File: src/rtl/alu4b_ctrl_if.sv
// rtl/alu4b_ctrl_if.sv - operand/result handshake bundle for alu4b_ctrl
// Purpose: groups the input (operand) and output (result) valid/ready channels.
// Signals:
//   in_valid/in_ready   operand pair + opcode handshake
//   op[1:0]             00 ADD, 01 SUB, 10 CMP, 11 ACC_ADD
//   a[0:3], b[0:3]      operands, bit 0 = MSB
//   out_valid/out_ready result handshake
//   out_r[0:3], out_c   result and carry/borrow
//   out_gt/lt/eq        compare flags of the operands actually used
// Modports: master = producer/consumer side, slave = alu4b_ctrl side.
interface alu4b_ctrl_if;
  logic       in_valid;
  logic       in_ready;
  logic [1:0] op;
  logic [0:3] a;
  logic [0:3] b;
  logic       out_valid;
  logic       out_ready;
  logic [0:3] out_r;
  logic       out_c;
  logic       out_gt;
  logic       out_lt;
  logic       out_eq;

  modport master (
    output in_valid, op, a, b, out_ready,
    input  in_ready, out_valid, out_r, out_c, out_gt, out_lt, out_eq
  );

  modport slave (
    input  in_valid, op, a, b, out_ready,
    output in_ready, out_valid, out_r, out_c, out_gt, out_lt, out_eq
  );
endinterface

File: src/rtl/alu4b_ctrl.sv
// rtl/alu4b_ctrl.sv - registered operation sequencer around a 4-bit ALU
// Purpose: accepts one operand pair + opcode per in_valid/in_ready transfer,
//   runs it through alu4b, and holds the registered result in a one-entry
//   output buffer until out_ready.
// Ports:
//   clk    rising-edge clock
//   rst_n  asynchronous active-low reset
//   bus    alu4b_ctrl_if.slave (operand and result handshakes)
// Optional feature: define ALU4B_CTRL_ACC_EN to build the accumulator that
//   ACC_ADD uses as operand A; otherwise ACC_ADD behaves as ADD.

// Combinational 4-bit ALU, bit 0 = MSB.
// amab: a > b, ameb: a < b, aib: a == b.
module alu4b (
  input  logic [0:3] a,
  input  logic [0:3] b,
  output logic [0:3] sum,
  output logic       c_sum,
  output logic [0:3] res,
  output logic       c_res,
  output logic       amab,
  output logic       ameb,
  output logic       aib
);
  assign {c_sum, sum} = {1'b0, a} + {1'b0, b};
  // Five-bit difference: bit 4 is set exactly when a < b (borrow).
  assign {c_res, res} = {1'b0, a} - {1'b0, b};
  assign amab = (a > b);
  assign ameb = (a < b);
  assign aib  = (a == b);
endmodule

module alu4b_ctrl (
  input  logic       clk,
  input  logic       rst_n,
  alu4b_ctrl_if.slave bus
);
  localparam logic [1:0] OP_SUB = 2'b01;
  localparam logic [1:0] OP_CMP = 2'b10;

  typedef enum logic {
    S_EMPTY = 1'b0,
    S_FULL  = 1'b1
  } state_t;

  state_t     state_q, state_d;
  logic       accept;
  logic [0:3] a_eff;
  logic [0:3] sum, res;
  logic       c_sum, c_res, amab, ameb, aib;
  logic [0:3] r_d, r_q;
  logic       c_d, c_q, gt_q, lt_q, eq_q;

  // The buffer may take a new op when empty or when its entry leaves this cycle.
  assign bus.in_ready = (state_q == S_EMPTY) || bus.out_ready;
  assign accept       = bus.in_valid && bus.in_ready;

`ifdef ALU4B_CTRL_ACC_EN
  localparam logic [1:0] OP_ACC = 2'b11;
  logic [0:3] acc_q;

  assign a_eff = (bus.op == OP_ACC) ? acc_q : bus.a;

  // CMP produces no arithmetic result, so it must not disturb the chain.
  always_ff @(posedge clk or negedge rst_n) begin
    if (!rst_n) begin
      acc_q <= 4'b0000;
    end else if (accept && (bus.op != OP_CMP)) begin
      acc_q <= r_d;
    end
  end
`else
  assign a_eff = bus.a;
`endif

  alu4b u_alu (
    .a     (a_eff),
    .b     (bus.b),
    .sum   (sum),
    .c_sum (c_sum),
    .res   (res),
    .c_res (c_res),
    .amab  (amab),
    .ameb  (ameb),
    .aib   (aib)
  );

  always_comb begin
    r_d = sum;
    c_d = c_sum;
    case (bus.op)
      OP_SUB: begin
        r_d = res;
        c_d = c_res;
      end
      OP_CMP: begin
        r_d = 4'b0000;
        c_d = 1'b0;
      end
      default: begin
        r_d = sum;   // ADD and ACC_ADD
        c_d = c_sum;
      end
    endcase
  end

  always_comb begin
    state_d = state_q;
    case (state_q)
      S_EMPTY: if (accept) state_d = S_FULL;
      S_FULL:  if (!accept && bus.out_ready) state_d = S_EMPTY;
      default: state_d = S_EMPTY;
    endcase
  end

  always_ff @(posedge clk or negedge rst_n) begin
    if (!rst_n) begin
      state_q <= S_EMPTY;
    end else begin
      state_q <= state_d;
    end
  end

  // Result registers only move on accept, so a stalled entry stays stable.
  always_ff @(posedge clk or negedge rst_n) begin
    if (!rst_n) begin
      r_q  <= 4'b0000;
      c_q  <= 1'b0;
      gt_q <= 1'b0;
      lt_q <= 1'b0;
      eq_q <= 1'b0;
    end else if (accept) begin
      r_q  <= r_d;
      c_q  <= c_d;
      gt_q <= amab;
      lt_q <= ameb;
      eq_q <= aib;
    end
  end

  assign bus.out_valid = (state_q == S_FULL);
  assign bus.out_r     = r_q;
  assign bus.out_c     = c_q;
  assign bus.out_gt    = gt_q;
  assign bus.out_lt    = lt_q;
  assign bus.out_eq    = eq_q;
endmodule

File: src/flat_wrapper.sv
// flat-port wrapper written by rule: the top's interface ports become plain ports
module alu4b_ctrl_flat 
  (clk, rst_n, bus_in_valid, bus_op, bus_a, bus_b, bus_out_ready, bus_in_ready, bus_out_valid, bus_out_r, bus_out_c, bus_out_gt, bus_out_lt, bus_out_eq);
  alu4b_ctrl_if bus_i ();
  input  logic clk;
  input  logic rst_n;
  input wire logic [$bits(bus_i.in_valid)-1:0] bus_in_valid;
  input wire logic [$bits(bus_i.op)-1:0] bus_op;
  input wire logic [$bits(bus_i.a)-1:0] bus_a;
  input wire logic [$bits(bus_i.b)-1:0] bus_b;
  input wire logic [$bits(bus_i.out_ready)-1:0] bus_out_ready;
  output wire logic [$bits(bus_i.in_ready)-1:0] bus_in_ready;
  output wire logic [$bits(bus_i.out_valid)-1:0] bus_out_valid;
  output wire logic [$bits(bus_i.out_r)-1:0] bus_out_r;
  output wire logic [$bits(bus_i.out_c)-1:0] bus_out_c;
  output wire logic [$bits(bus_i.out_gt)-1:0] bus_out_gt;
  output wire logic [$bits(bus_i.out_lt)-1:0] bus_out_lt;
  output wire logic [$bits(bus_i.out_eq)-1:0] bus_out_eq;
  assign bus_i.in_valid = bus_in_valid;
  assign bus_i.op = bus_op;
  assign bus_i.a = bus_a;
  assign bus_i.b = bus_b;
  assign bus_i.out_ready = bus_out_ready;
  assign bus_in_ready = bus_i.in_ready;
  assign bus_out_valid = bus_i.out_valid;
  assign bus_out_r = bus_i.out_r;
  assign bus_out_c = bus_i.out_c;
  assign bus_out_gt = bus_i.out_gt;
  assign bus_out_lt = bus_i.out_lt;
  assign bus_out_eq = bus_i.out_eq;
  alu4b_ctrl u_core (.clk(clk), .rst_n(rst_n), .bus(bus_i));
endmodule
File: config.mk
export PLATFORM = asap7
export DESIGN_NAME = alu4b_ctrl_flat
export DESIGN_NICKNAME = d
export VERILOG_FILES = /design/src/rtl/alu4b_ctrl_if.sv /design/src/rtl/alu4b_ctrl.sv /design/src/flat_wrapper.sv
export SDC_FILE = /design/constraint.sdc
export NUM_CORES = 1
export LEC_CHECK = 0
export BUFFER_PORTS_ARGS = -buffer_cell BUFx2_ASAP7_75t_R
export CORE_UTILIZATION = 45
export CORNER = BC
export CTS_BUF_LIST = BUFx4_ASAP7_75t_R BUFx8_ASAP7_75t_R
export CTS_CLUSTER_SIZE = 10
export DETAILED_ROUTE_END_ITERATION = 6
export PLACE_DENSITY_LB_ADDON = 0.12
export SYNTH_ARGS = -nofsm -noshare
export SYNTH_HDL_FRONTEND = slang
export SYNTH_SLANG_ARGS = --single-unit
File: constraint.sdc
# times in ps, capacitances in fF
create_clock -name clk -period 160 [get_ports clk]
set_clock_uncertainty 20 [all_clocks]
set_input_delay 16 -clock clk [delete_from_list [all_inputs] [get_ports clk]]
set_output_delay 16 -clock clk [all_outputs]
set_load 3 [all_outputs]
# After elaboration in Yosys (flattened, before gate mapping)

Cells that the tools add are included.

Equality and inequality tests: 3
Order comparisons: 2
Reductions and logical operators: 4
Bitwise operators: 1
Add/subtract/negate cells: 2
Multiplexer cells: 5

Operators with widths:

| kind                                                                   | number |
|---|---|
| 4-bit case mux with 2 select lines                                     | 1 |
| 4-bit by 4-bit adder with 5-bit output                                 | 1 |
| 4-bit by 4-bit subtractor with 5-bit output                            | 1 |
| 4-bit equality test                                                    | 1 |
| 4-bit greater-than comparator                                          | 1 |
| 4-bit < comparator                                                     | 1 |
| 1-bit case mux with 2 select lines                                     | 2 |
| 2-bit by 1-bit equality test with 1-bit output (second input constant) | 1 |
| 2-bit equality test (second input constant)                            | 1 |
| 1-bit logical AND                                                      | 2 |
| 1-bit 2-to-1 mux                                                       | 2 |
| 1-bit zero test                                                        | 1 |
| 1-bit logical OR                                                       | 1 |
| 1-bit NOT                                                              | 1 |

Bits in registers: 9
Input port bits: 14

# Depth between registers and ports, before layout

Gate-level depths: netlist (run 1).

Depth in word-level cells: 7
Depth in mapped cells: 7
Gate-level depth less buffers: 7

# By module

From an unflattened synthesis (run 1), not the netlist that was laid out.

Cells, all modules: 103
Area total of the unflattened synthesis: 12.306 µm²

Modules (own cells, without submodules):

| module     | area an instance (µm²) | cells an instance | sequential area each (µm²) | times used |
|---|---|---|---|---|
| alu4b_ctrl | 8.106                  | 68                | 3.412                      | 1 |
| alu4b      | 4.199                  | 35                | 0.000                      | 1 |

# Worst setup path after synthesis (run 1)

OpenSTA, ideal clock, no wires.

Kind: register -> register
Start: reg u_core.state_q (netlist: u_core.bus.out_valid)
End: reg u_core.gt_q (netlist: u_core.bus.out_gt)
Data required time: 125.2 ps
Cell stages (with the launch flop): 7
Path slack: -19.2 ps
Period minus slack after synthesis: 179.2 ps
Path buffers: 1
Arrival: 144.4 ps
Library setup time: 14.8 ps
Cell sequence: DFFASRHQNx1 > OR2x2 > BUFx3 > NAND2x1 > OR5x1 > AND3x1 > AO21x1

Longest elaborated chain between the ends: 3

RTL lines:

| element                | RTL line           | text |
|---|---|---|
| start, declared        | alu4b_ctrl.sv:46   | `state_t state_q, state_d;` |
| start signal, assigned | alu4b_ctrl.sv:120  | `state_q <= state_d;` |
| 1-bit NOT              | alu4b_ctrl.sv:55   | `assign bus.in_ready = (state_q == S_EMPTY) \|\| bus.out_ready;` |
| 1-bit logical OR       | alu4b_ctrl.sv:55   |  |
| named net bus_in_ready | flat_wrapper.sv:12 | `output wire logic [$bits(bus_i.in_ready)-1:0] bus_in_ready;` |
| 1-bit logical AND      | alu4b_ctrl.sv:56   | `assign accept = bus.in_valid && bus.in_ready;` |
| end signal, assigned   | alu4b_ctrl.sv:135  | `gt_q <= amab;` |
| end, declared          | alu4b_ctrl.sv:52   | `logic c_d, c_q, gt_q, lt_q, eq_q;` |

The timed path passes the listed nets, and every way through them passes these cells.
A chain may end at the register's enable or synchronous reset.

# Worst setup path in the final report (run 1)

Start: reg u_core.state_q (netlist: u_core.bus.out_valid)
End: reg u_core.r_q, in the netlist u_core.bus.out_r[2]

Longest elaborated chain between the ends: 3

RTL lines:

| element              | RTL line          | text |
|---|---|---|
| 1-bit NOT            | alu4b_ctrl.sv:55  |  |
| 1-bit logical OR     | alu4b_ctrl.sv:55  |  |
| 1-bit logical AND    | alu4b_ctrl.sv:56  |  |
| end signal, assigned | alu4b_ctrl.sv:133 | `r_q <= r_d;` |
| end, declared        | alu4b_ctrl.sv:51  | `logic [0:3] r_d, r_q;` |

Every way passes these cells.

==> qor.yml, run 1 <==
cp.required_ps: 162
grt_pass1_vias: 840
initial_core_util_pct: 47.7
synth_cells: 78
r2r_setup_slack_ps: -0.1
vias: 840
num_rows: 17
cp_cell_sequence: "OR2x2, NAND2x2, BUFx4f, AO221x1, OA21x2"
syn-cell-area_um2: 10.5
fp.coreArea_um2: 22.1
cts.clk_slew.worst_paths_ps: 10
die_width_um: 6.83
synthDistinctLibCells: 27
synth_seq_cells: 9
cp-start-kind: "register"
drt-initial-drc-count: 14
n_antenna_cell: 0
leakage_uw: 0.00917
worstSkewPairLatency_ps: 34
hold_viol_final: 0
drc: 0
via_per_inst: 4.88
finalSetupViolCount: 1
post-place-ws_ps: -20.9
num_io_pins: 24
crit_type: "register to register"
ir_worst_vdd_uv: 7970
dpl.hpwl_um: 175
end_kind: "register"
cts-root-buf: "BUFx4"
crit_fanout: 6
cts_sinks: 9
grt_max_degree: 10
final_cell_mix: "BUFx2 (32), INVx1 (16), BUFx3 (16)"
grt-ovfl-total: 0
drv_cap: 0
num-nets-final: 155
avgSynthCellArea_um2: 0.135
finalWirelength_um: 195
period_share_pct: 100
path_delay_family: "flip-flops"
seq_area_frac_synth_pct: 32.5
outcome: "complete, but fails checks"
syn_to_final_growth_pct: 54.4
ys_warn_count: 1
setup_ws_ps: -0.145
fill_cells: 134
wire_per_inst_um: 1.13
min_path_type: "primary input to register"
relSlewSlack_pct: 87.2
grt_pass1_wl_um: 334
firstDrtPassIters: 2
tightest_slew_ps: 41.0
layout-drive-gt1-share_pct: 60.1
slowest_stage: "DFFASRHQNx1"
final_common_cell: "BUFx2"
power_density_nw_per_um2: 20400
max_freq_mhz: 6240
critPathMaxStageDelay_ps: 41
violations: "setup timing"
crit_buf_inv: 1
die_area_um2: 46.7
fin_crit_ps: 160
clk_path_buf_depth: 2
cts_max_level: 1
ant_nets: 0
rsz0062_at_grt: "true"
cts_buffers: 3
place_congestion: 0.495
finalSetupTns_ps: -0.145
cp.arrival_ps: 162
track_usage_pct: 5.97
fp.dieH_um: 6.83
port_buffers: 23
final_max_slew_viol_count: 0
cts_tree: "done"
## layout make-up
class	count	area (µm²)	share of cell area (%)
multi-input combinational	48	6.21	38.3
timing repair buffer	50	3.99	24.6
sequential	9	3.41	21.0
tap	34	0.991	6.11
inverter	18	0.816	5.03
clock buffer	4	0.408	2.52
tie	9	0.394	2.43
## routing by layer
metal,global-route usage (%),vias up,wire (µm)
M5,4.29,0,13
M7,0,-,0
M2,10.4,432,65
M4,1.62,13,15
M1,-,362,-
M6,0,0,0
M3,12.9,33,102
## through the flow
stage,power (µW),util [%],hold slack [ps],cells,instance area (µm²)
finish,331,73.6,0.881,172,16.2
global route,343,73.6,1.32,172,16.2
CTS,334,73.6,0.906,172,16.2
detailed placement,237,66.8,1.03,155,14.7
global placement,236,66.8,1.00,155,14.7
floorplan,191,-,-20.9,86,11.1
## logic make-up (layout without fill, tap and decap cells)
kind of cell,after synthesis,after routing,synth area share (%)
compound gates,21,21,24.8
buf+inv,20,72,9.71
simple gates,13,13,11.1
xor+xnor,9,9,13.9
flops,9,9,32.5
fa+ha+maj,5,5,7.63
other cells,1,9,0.416
## state kept, by name, summed over array words and instances (netlist names)
signal,flops
u_core.bus.out_r,4
u_core.bus.out_lt,1
u_core.bus.out_eq,1
u_core.bus.out_valid,1
u_core.bus.out_gt,1
u_core.bus.out_c,1
## Yosys cell counts
cell	number	area share, %
INVx1	18	7.5
DFFASRHQNx1	9	32
NAND2x1	5	4.2
AND2x2	4	3.3
OA21x2	4	3.9
XNOR2x2	4	6.1
XOR2x2	4	6.1
AO21x1	3	2.5
MAJx2	3	3.7
OA211x2	3	3.3
AND3x1	2	1.7
AO221x1	2	2.8
AO22x1	2	2.5
FAx1	2	3.9
AO211x2	1	2.2
AO21x2	1	0.97
AO222x2	1	1.7
AOI21x1	1	1.1
AOI22x1	1	1.4
BUFx3	1	0.83
BUFx6f	1	1.4
OAI21x1	1	1.1
OAI22x1	1	1.4
OR2x2	1	0.83
OR5x1	1	1.1
TIEHIx1	1	0.42
XNOR2x1	1	1.7
## repair_timing
item,CTS,global route
pin swaps,4,2
setup buffers,4,0
resized for setup,1,0
hold buffers,9,0
endpoints found under the setup margin,5,8
hold endpoints to repair,14,0
## worst paths after layout
kind | from | endpoint | cells after the start
min | bus_op[1] | u_core.bus.out_r[3]$_DFFE_PN0P_ | 4
min reg2reg | u_core.bus.out_eq$_DFFE_PN0P_ | u_core.bus.out_eq$_DFFE_PN0P_ | 1
max | u_core.bus.out_valid$_DFF_PN0_ | u_core.bus.out_r[2]$_DFFE_PN0P_ | 5
max reg2reg | u_core.bus.out_valid$_DFF_PN0_ | u_core.bus.out_r[2]$_DFFE_PN0P_ | 5
min in group asynchronous | rst_n | u_core.bus.out_valid$_DFF_PN0_ | 5
max in group asynchronous | rst_n | u_core.bus.out_lt$_DFFE_PN0P_ | 5
## power breakdown
part | switching (µW) | total, µW | internal [µW]
clock network | 27.8 | 87.0 | 59.2
logic | 68.8 | 151 | 82.2
registers | 5.59 | 93.3 | 87.7
total | 102 | 331 | 229
## worst register-to-register path: cells and delay by family, from the launching register on
kind / cells / stage delay [ps]
flops: 1 / 41
simple gates: 2 / 38
buf+inv: 1 / 16
compound gates: 2 / 32
Power figures use the tool's default switching activity.
==> run 2: changes to the inputs <==
--- a/config.mk
+++ b/config.mk
@@ -6,7 +6,7 @@
 export NUM_CORES = 1
 export LEC_CHECK = 0
 export BUFFER_PORTS_ARGS = -buffer_cell BUFx2_ASAP7_75t_R
-export CORE_UTILIZATION = 45
+export CORE_UTILIZATION = 48
 export CORNER = BC
 export CTS_BUF_LIST = BUFx4_ASAP7_75t_R BUFx8_ASAP7_75t_R
 export CTS_CLUSTER_SIZE = 10
==> qor.yml, run 2 (synthesis gave the netlist of run 1 again) <==
outcome: "complete, but fails checks"
violations: "setup timing"
via_per_inst: 4.99
r2r_setup_slack_ps: -2
final_area_um2: 16.4
die_area_um2: 44.6
place_congestion: 0.498
drt-initial-drc-count: 18
hp-start: "bus_in_valid"
ant_nets: 0
ir_worst_vdd_uv: 7950
grt_pass1_wl_um: 348
cp.arrival_ps: 133
min_path_type: "primary input to register"
vias: 864
fill_cells: 115
power_switching_uw: 102
r2r_start: "u_core.bus.out_valid$_DFF_PN0_"
finalWirelength_um: 203
largest_reg_flops: 4
setup_ws_ps: -9.49
pwr-share-clk_pct: 26.0
cts_buffers: 3
cts_sinks: 9
cp.required_ps: 124
drv_cap: 0
finalSetupViolCount: 4
hold_viol_final: 0
max_freq_mhz: 5900
m3_usage_pct: 14.5
final_cell_mix: "BUFx2 (31), BUFx3 (18), INVx1 (16)"
dpl.hpwl_um: 181
hold_path_depth: 4
port_buffers: 23
period_share_pct: 106
cts_tree: "done"
drc: 0
n_antenna_cell: 0
crit_fanout: 4
track_usage_pct: 6.33
cts.clk_slew.worst_paths_ps: 10
top_usage_layer: "M3"
internal-power_uw: 231
pwr-share-comb_pct: 46.0
crit_type: "register to output port"
cts_max_level: 1
final_max_slew_viol_count: 0
num-nets-final: 156
relSlewSlack_pct: 86.8
final_common_cell: "BUFx2"
clk_path_buf_depth: 2
cts-root-buf: "BUFx4"
swShare_pct: 30.7
wire_per_inst_um: 1.17
initial_core_util_pct: 49.3
fin_crit_ps: 169
tightest_slew_ps: 42.4
reg2reg_to: "u_core.bus.out_gt$_DFFE_PN0P_"
num_rows: 17
grt_pass1_vias: 859
fp.coreArea_um2: 21.3
placed_cell_area_um2: 14.9
worstHoldEndpoint: "u_core.bus.out_eq$_DFFE_PN0P_"
end_kind: "output port"
layout-drive-gt1-share_pct: 60.4
grt_max_degree: 10
grt-ovfl-total: 0
die_width_um: 6.68
leakage_uw: 0.00937
rsz0062_at_grt: "true"
worstSkewPairLatency_ps: 34
cp-start-kind: "register"
syn_to_final_growth_pct: 55.6
power_density_nw_per_um2: 20400
p_seq_share_pct: 28.0
num_io_pins: 24
grtUsagem4_pct: 2.33
reg2reg_depth: 5
firstDrtPassIters: 4
total_power_uw: 333
use_m2_pct: 10.6
fp.dieH_um: 6.68
run 2: repair_timing:
| item | in CTS | in global routing |
|---|---|---|
| hold buffers | 9 | 0 |
| pin swaps | 3 | 3 |
| hold endpoints to repair | 14 | 0 |
| setup buffers | 1 | 2 |
| setup endpoints to repair | 3 | 8 |
| resized for setup | 4 | 1 |
run 2: per-stage QoR:
| step | instances | hold WS, ps | setup TNS (ps) | worst slack, ps | util [%] |
|---|---|---|---|---|---|
| finish | 173 | 0.564 | -11.9 | -9.49 | 76.7 |
| global route | 173 | 1.38 | -29.4 | -12.7 | 76.7 |
| CTS | 171 | 0.746 | -8.33 | -8.33 | 75.8 |
| detailed placement | 157 | 1.10 | -83.6 | -21.8 | 69.9 |
| global placement | 157 | 1.00 | -72.6 | -19.2 | 69.9 |
| floorplan | 86 | -20.9 | -12.5 | -9.75 | - |
run 2: layout make-up:
type,instances,area (µm²),area share [%]
timing repair buffer,51,4.13,25.2
multi-input combinational,48,6.21,38.0
tie,9,0.394,2.41
clock buffer,4,0.408,2.50
tap,34,0.991,6.06
sequential,9,3.41,20.9
inverter,18,0.816,4.99
run 2: power groups by stage:
stage	combinational [µW]	clock [µW]	sequential, µW
final	153	86.5	93.2
after global routing	160	90.5	93.8
after CTS	152	87.0	93.3
after detailed placement	145	0	94.7
after global placement	143	0	94.3
after floorplan	97.3	0	93.9
run 2: worst max path at each step:
| stage | from | to | slack [ps] | cells after the start |
|---|---|---|---|---|
| floorplan | u_core.bus.out_valid$_DFF_PN0_ | u_core.bus.out_gt$_DFFE_PN0P_ | -10 | 6 |
| global placement | bus_a[0] | u_core.bus.out_c$_DFFE_PN0P_ | -19 | 8 |
| detailed placement | bus_a[0] | u_core.bus.out_c$_DFFE_PN0P_ | -22 | 8 |
| CTS | u_core.bus.out_valid$_DFF_PN0_ | bus_in_ready | -8 | 3 |
| global route | u_core.bus.out_valid$_DFF_PN0_ | bus_in_ready | -13 | 3 |
| finish | u_core.bus.out_valid$_DFF_PN0_ | bus_in_ready | -9 | 3 |
run 2: critical path, cell delays in order (launching register included):
cell and delay, ps:
DFFASRHQNx1 43, OR2x2 25, BUFx3 17, BUFx6f 13
run 2: metal layers:
| metal | vias up | wire length [µm] |
|---|---|---|
| M1 | 364 | - |
| M2 | 453 | 58 |
| M3 | 36 | 113 |
| M4 | 11 | 21 |
| M5 | 0 | 9 |
| M6 | 0 | 0 |
| M7 | - | 0 |
==> run 3: changes to the inputs <==
--- a/config.mk
+++ b/config.mk
@@ -6,7 +6,7 @@
 export NUM_CORES = 1
 export LEC_CHECK = 0
 export BUFFER_PORTS_ARGS = -buffer_cell BUFx2_ASAP7_75t_R
-export CORE_UTILIZATION = 48
+export CORE_UTILIZATION = 50
 export CORNER = BC
 export CTS_BUF_LIST = BUFx4_ASAP7_75t_R BUFx8_ASAP7_75t_R
 export CTS_CLUSTER_SIZE = 10
@@ -14,4 +14,6 @@
 export PLACE_DENSITY_LB_ADDON = 0.12
 export SYNTH_ARGS = -nofsm -noshare
 export SYNTH_HDL_FRONTEND = slang
+export SYNTH_HIERARCHICAL = 1
+export SYNTH_MINIMUM_KEEP_SIZE = 0
 export SYNTH_SLANG_ARGS = --single-unit
==> qor.yml, run 3 <==
n_antenna_cell: 0
place_congestion: 0.492
initial_core_util_pct: 51.5
port_buffers: 23
min_path_type: "primary input to register"
num_io_pins: 24
cts_tree: "done"
hold_viol_final: 0
r2r_start: "u_core/bus.out_valid$_DFF_PN0_"
synth_cells: 103
critPathMaxStageDelay_ps: 35
die_width_um: 6.96
die_area_um2: 48.4
grt_pass1_wl_um: 368
path_delay_family: "adder cells"
synth_flop_cell: "DFFASRHQNx1"
num_rows: 18
cp-start-kind: "primary input"
synthArstFlopShare_pct: 100
cts_max_level: 1
finalSetupViolCount: 8
setup_ws_ps: -20.3
synthDistinctLibCells: 26
ant_nets: 0
final_common_cell: "BUFx2"
cts.clk_slew.worst_paths_ps: 10
swShare_pct: 33.0
rsz0062_at_grt: "true"
fp.coreArea_um2: 23.9
cts_buffers: 3
crit_type: "primary input to register"
ir_worst_vdd_uv: 8570
grt_max_degree: 16
leakage_uw: 0.0110
hp-start: "bus_in_valid"
cts_sinks: 9
crit_top_cell: "MAJx2"
reg2reg_to: "u_core/bus.out_c$_DFFE_PN0P_"
avgSynthCellArea_um2: 0.119
total_power_uw: 357
tightest_slew_ps: 43.0
pwr-share-clk_pct: 24.3
hold_path_depth: 4
cts-root-buf: "BUFx4"
cp_cell_sequence: "BUFx6f, AND2x4, MAJx2, MAJx2, INVx2, FAx1, AND3x1, INVx1, OA211x2, AOI21x1"
slowest_stage: "FAx1"
syn_to_final_growth_pct: 48.0
final_cell_mix: "BUFx2 (27), INVx1 (24), BUFx3 (13)"
yosys-top-cells-area: "DFFASRHQNx1 (28%), INVx1 (8.5%), AND3x1 (5.7%)"
fin_util_pct: 76.3
power_switching_uw: 118
worstHoldEndpoint: "u_core/bus.out_eq$_DFFE_PN0P_"
synth_top_area_share_pct: 27.7
drt-initial-drc-count: 14
max_freq_mhz: 5550
synth_top_area_cell: "DFFASRHQNx1"
fin_crit_ps: 180
r2r_setup_slack_ps: -4
drc: 0
crit_fanout: 2
syn-cell-area_um2: 12.3
grt-ovfl-total: 0
ys_warn_count: 34
end_kind: "register"
reg2reg_depth: 5
power_density_nw_per_um2: 19600
num-nets-final: 176
finalWirelength_um: 201
final_max_slew_viol_count: 0
firstDrtPassIters: 2
layout-drive-gt1-share_pct: 54.4
layout.cells.non_filler: 194
yosysMostFrequentCell: "INVx1"
worstSkewPairLatency_ps: 34
period_share_pct: 113
final_area_um2: 18.2
dpl.hpwl_um: 176
cp.arrival_ps: 181
p_seq_share_pct: 26.8
vias: 927
clk_path_buf_depth: 2
placed_cell_area_um2: 16.5
fp.dieH_um: 6.96
via_per_inst: 4.78
track_usage_pct: 5.75
violations: "setup timing"
synth_seq_cells: 9
largest_reg_flops: 4
drv_cap: 0
fill_cells: 135
numPlacedInstances: 180
outcome: "complete, but fails checks"
cp.required_ps: 161
crit_buf_inv: 3
seq_area_frac_synth_pct: 27.7
wire_per_inst_um: 1.04
grt_pass1_vias: 997
pwr-share-comb_pct: 48.8
synth.top_cells.by_count: "INVx1 (24), DFFASRHQNx1 (9), AND3x1 (8), NAND2x1 (7), OA21x2 (6)"
internal-power_uw: 239
relSlewSlack_pct: 86.6
==> run 3: cell types whose count changed after synthesis, moves of 2 or more <==
cell / change
AND3x1: +6
INVx1: +6
INVx2: +5
AOI21x1: +4
BUFx2: +4
AND2x2: -2
AO221x1: -2
AO22x1: -2
NAND2x1: +2
OA211x2: +2
OA21x2: +2
XNOR2x2: -2
==> run 3: worst max path at each step <==
stage              from                              end  slack (ps)  depth (start not counted)
2_1_floorplan  bus_b[0]  u_core/bus.out_r[0]$_DFFE_PN0P_         -43                          9
3_3_place_gp   bus_b[0]  u_core/bus.out_r[0]$_DFFE_PN0P_         -59                         10
3_5_place_dp   bus_b[0]  u_core/bus.out_r[0]$_DFFE_PN0P_         -62                         10
4_1_cts        bus_a[0]  u_core/bus.out_r[0]$_DFFE_PN0P_         -22                         10
5_1_grt        bus_a[0]  u_core/bus.out_r[0]$_DFFE_PN0P_         -28                         10
6_report       bus_a[0]  u_core/bus.out_r[0]$_DFFE_PN0P_         -20                         10
==> run 3: area by class of cell <==
type | count | area (µm²) | area share, %
Multi-Input combinational cell | 59 | 7.13 | 39.2
Timing Repair Buffer | 48 | 4.39 | 24.1
Sequential cell | 9 | 3.41 | 18.7
Inverter | 29 | 1.43 | 7.85
Tap cell | 36 | 1.05 | 5.76
Clock buffer | 4 | 0.408 | 2.24
Tie cell | 9 | 0.394 | 2.16
==> run 3: power groups by stage <==
stage | Sequential, µW | Clock, µW | Combinational (µW)
after floorplan | 96.3 | 0 | 116
after global placement | 97.2 | 0 | 160
after detailed placement | 97.5 | 0 | 162
after CTS | 96.1 | 87.5 | 176
after global routing | 97.0 | 90.1 | 183
final | 95.9 | 86.8 | 174
==> run 3: worst reg2reg max path, stage by stage (launching register included) <==
cell and delay (ps):
DFFASRHQNx1 42, OR2x2 23, BUFx6f 15, AND2x4 14
OA211x2 28, AOI21x1 9
==> run 3: per-layer routing <==
metal / wire length (µm) / global-route usage (%) / vias up
M7: 0 / 0 / -
M6: 0 / 0 / 0
M5: 13 / 3.30 / 0
M4: 13 / 1.62 / 13
M3: 113 / 14.0 / 33
M2: 61 / 8.79 / 474
M1: - / - / 407
==> run 3: kinds of logic after synthesis <==
group	Yosys count	synth area share, %
AOI/OAI and AO/OA	21	18.7
xor gates and xnor gates	7	9.36
adders and majority gates	7	9.24
buffers and inverters	34	14.5
DFF	9	27.7
other	1	0.355
and+or+nand+nor	24	20.1
==> run 3: what timing repair did <==
action | CTS | global route
pin swaps | 9 | 4
gates resized for setup | 15 | 0
hold buffers | 7 | 0
cloned | 0 | 0
setup endpoints to repair | 7 | 8
endpoints found under the hold margin | 18 | 0
setup buffers | 3 | 0
==> run 3: through the flow <==
| step | hold slack, ps | setup WS (ps) | setup TNS, ps |
|---|---|---|---|
| 2_1_floorplan | -20.9 | -42.7 | -96.8 |
| 3_3_place_gp | 1.06 | -58.7 | -351 |
| 3_5_place_dp | 1.04 | -61.7 | -359 |
| 4_1_cts | 1.53 | -21.6 | -70.4 |
| 5_1_grt | 2.35 | -28.0 | -107 |
| 6_report | 1.94 | -20.3 | -70.4 |
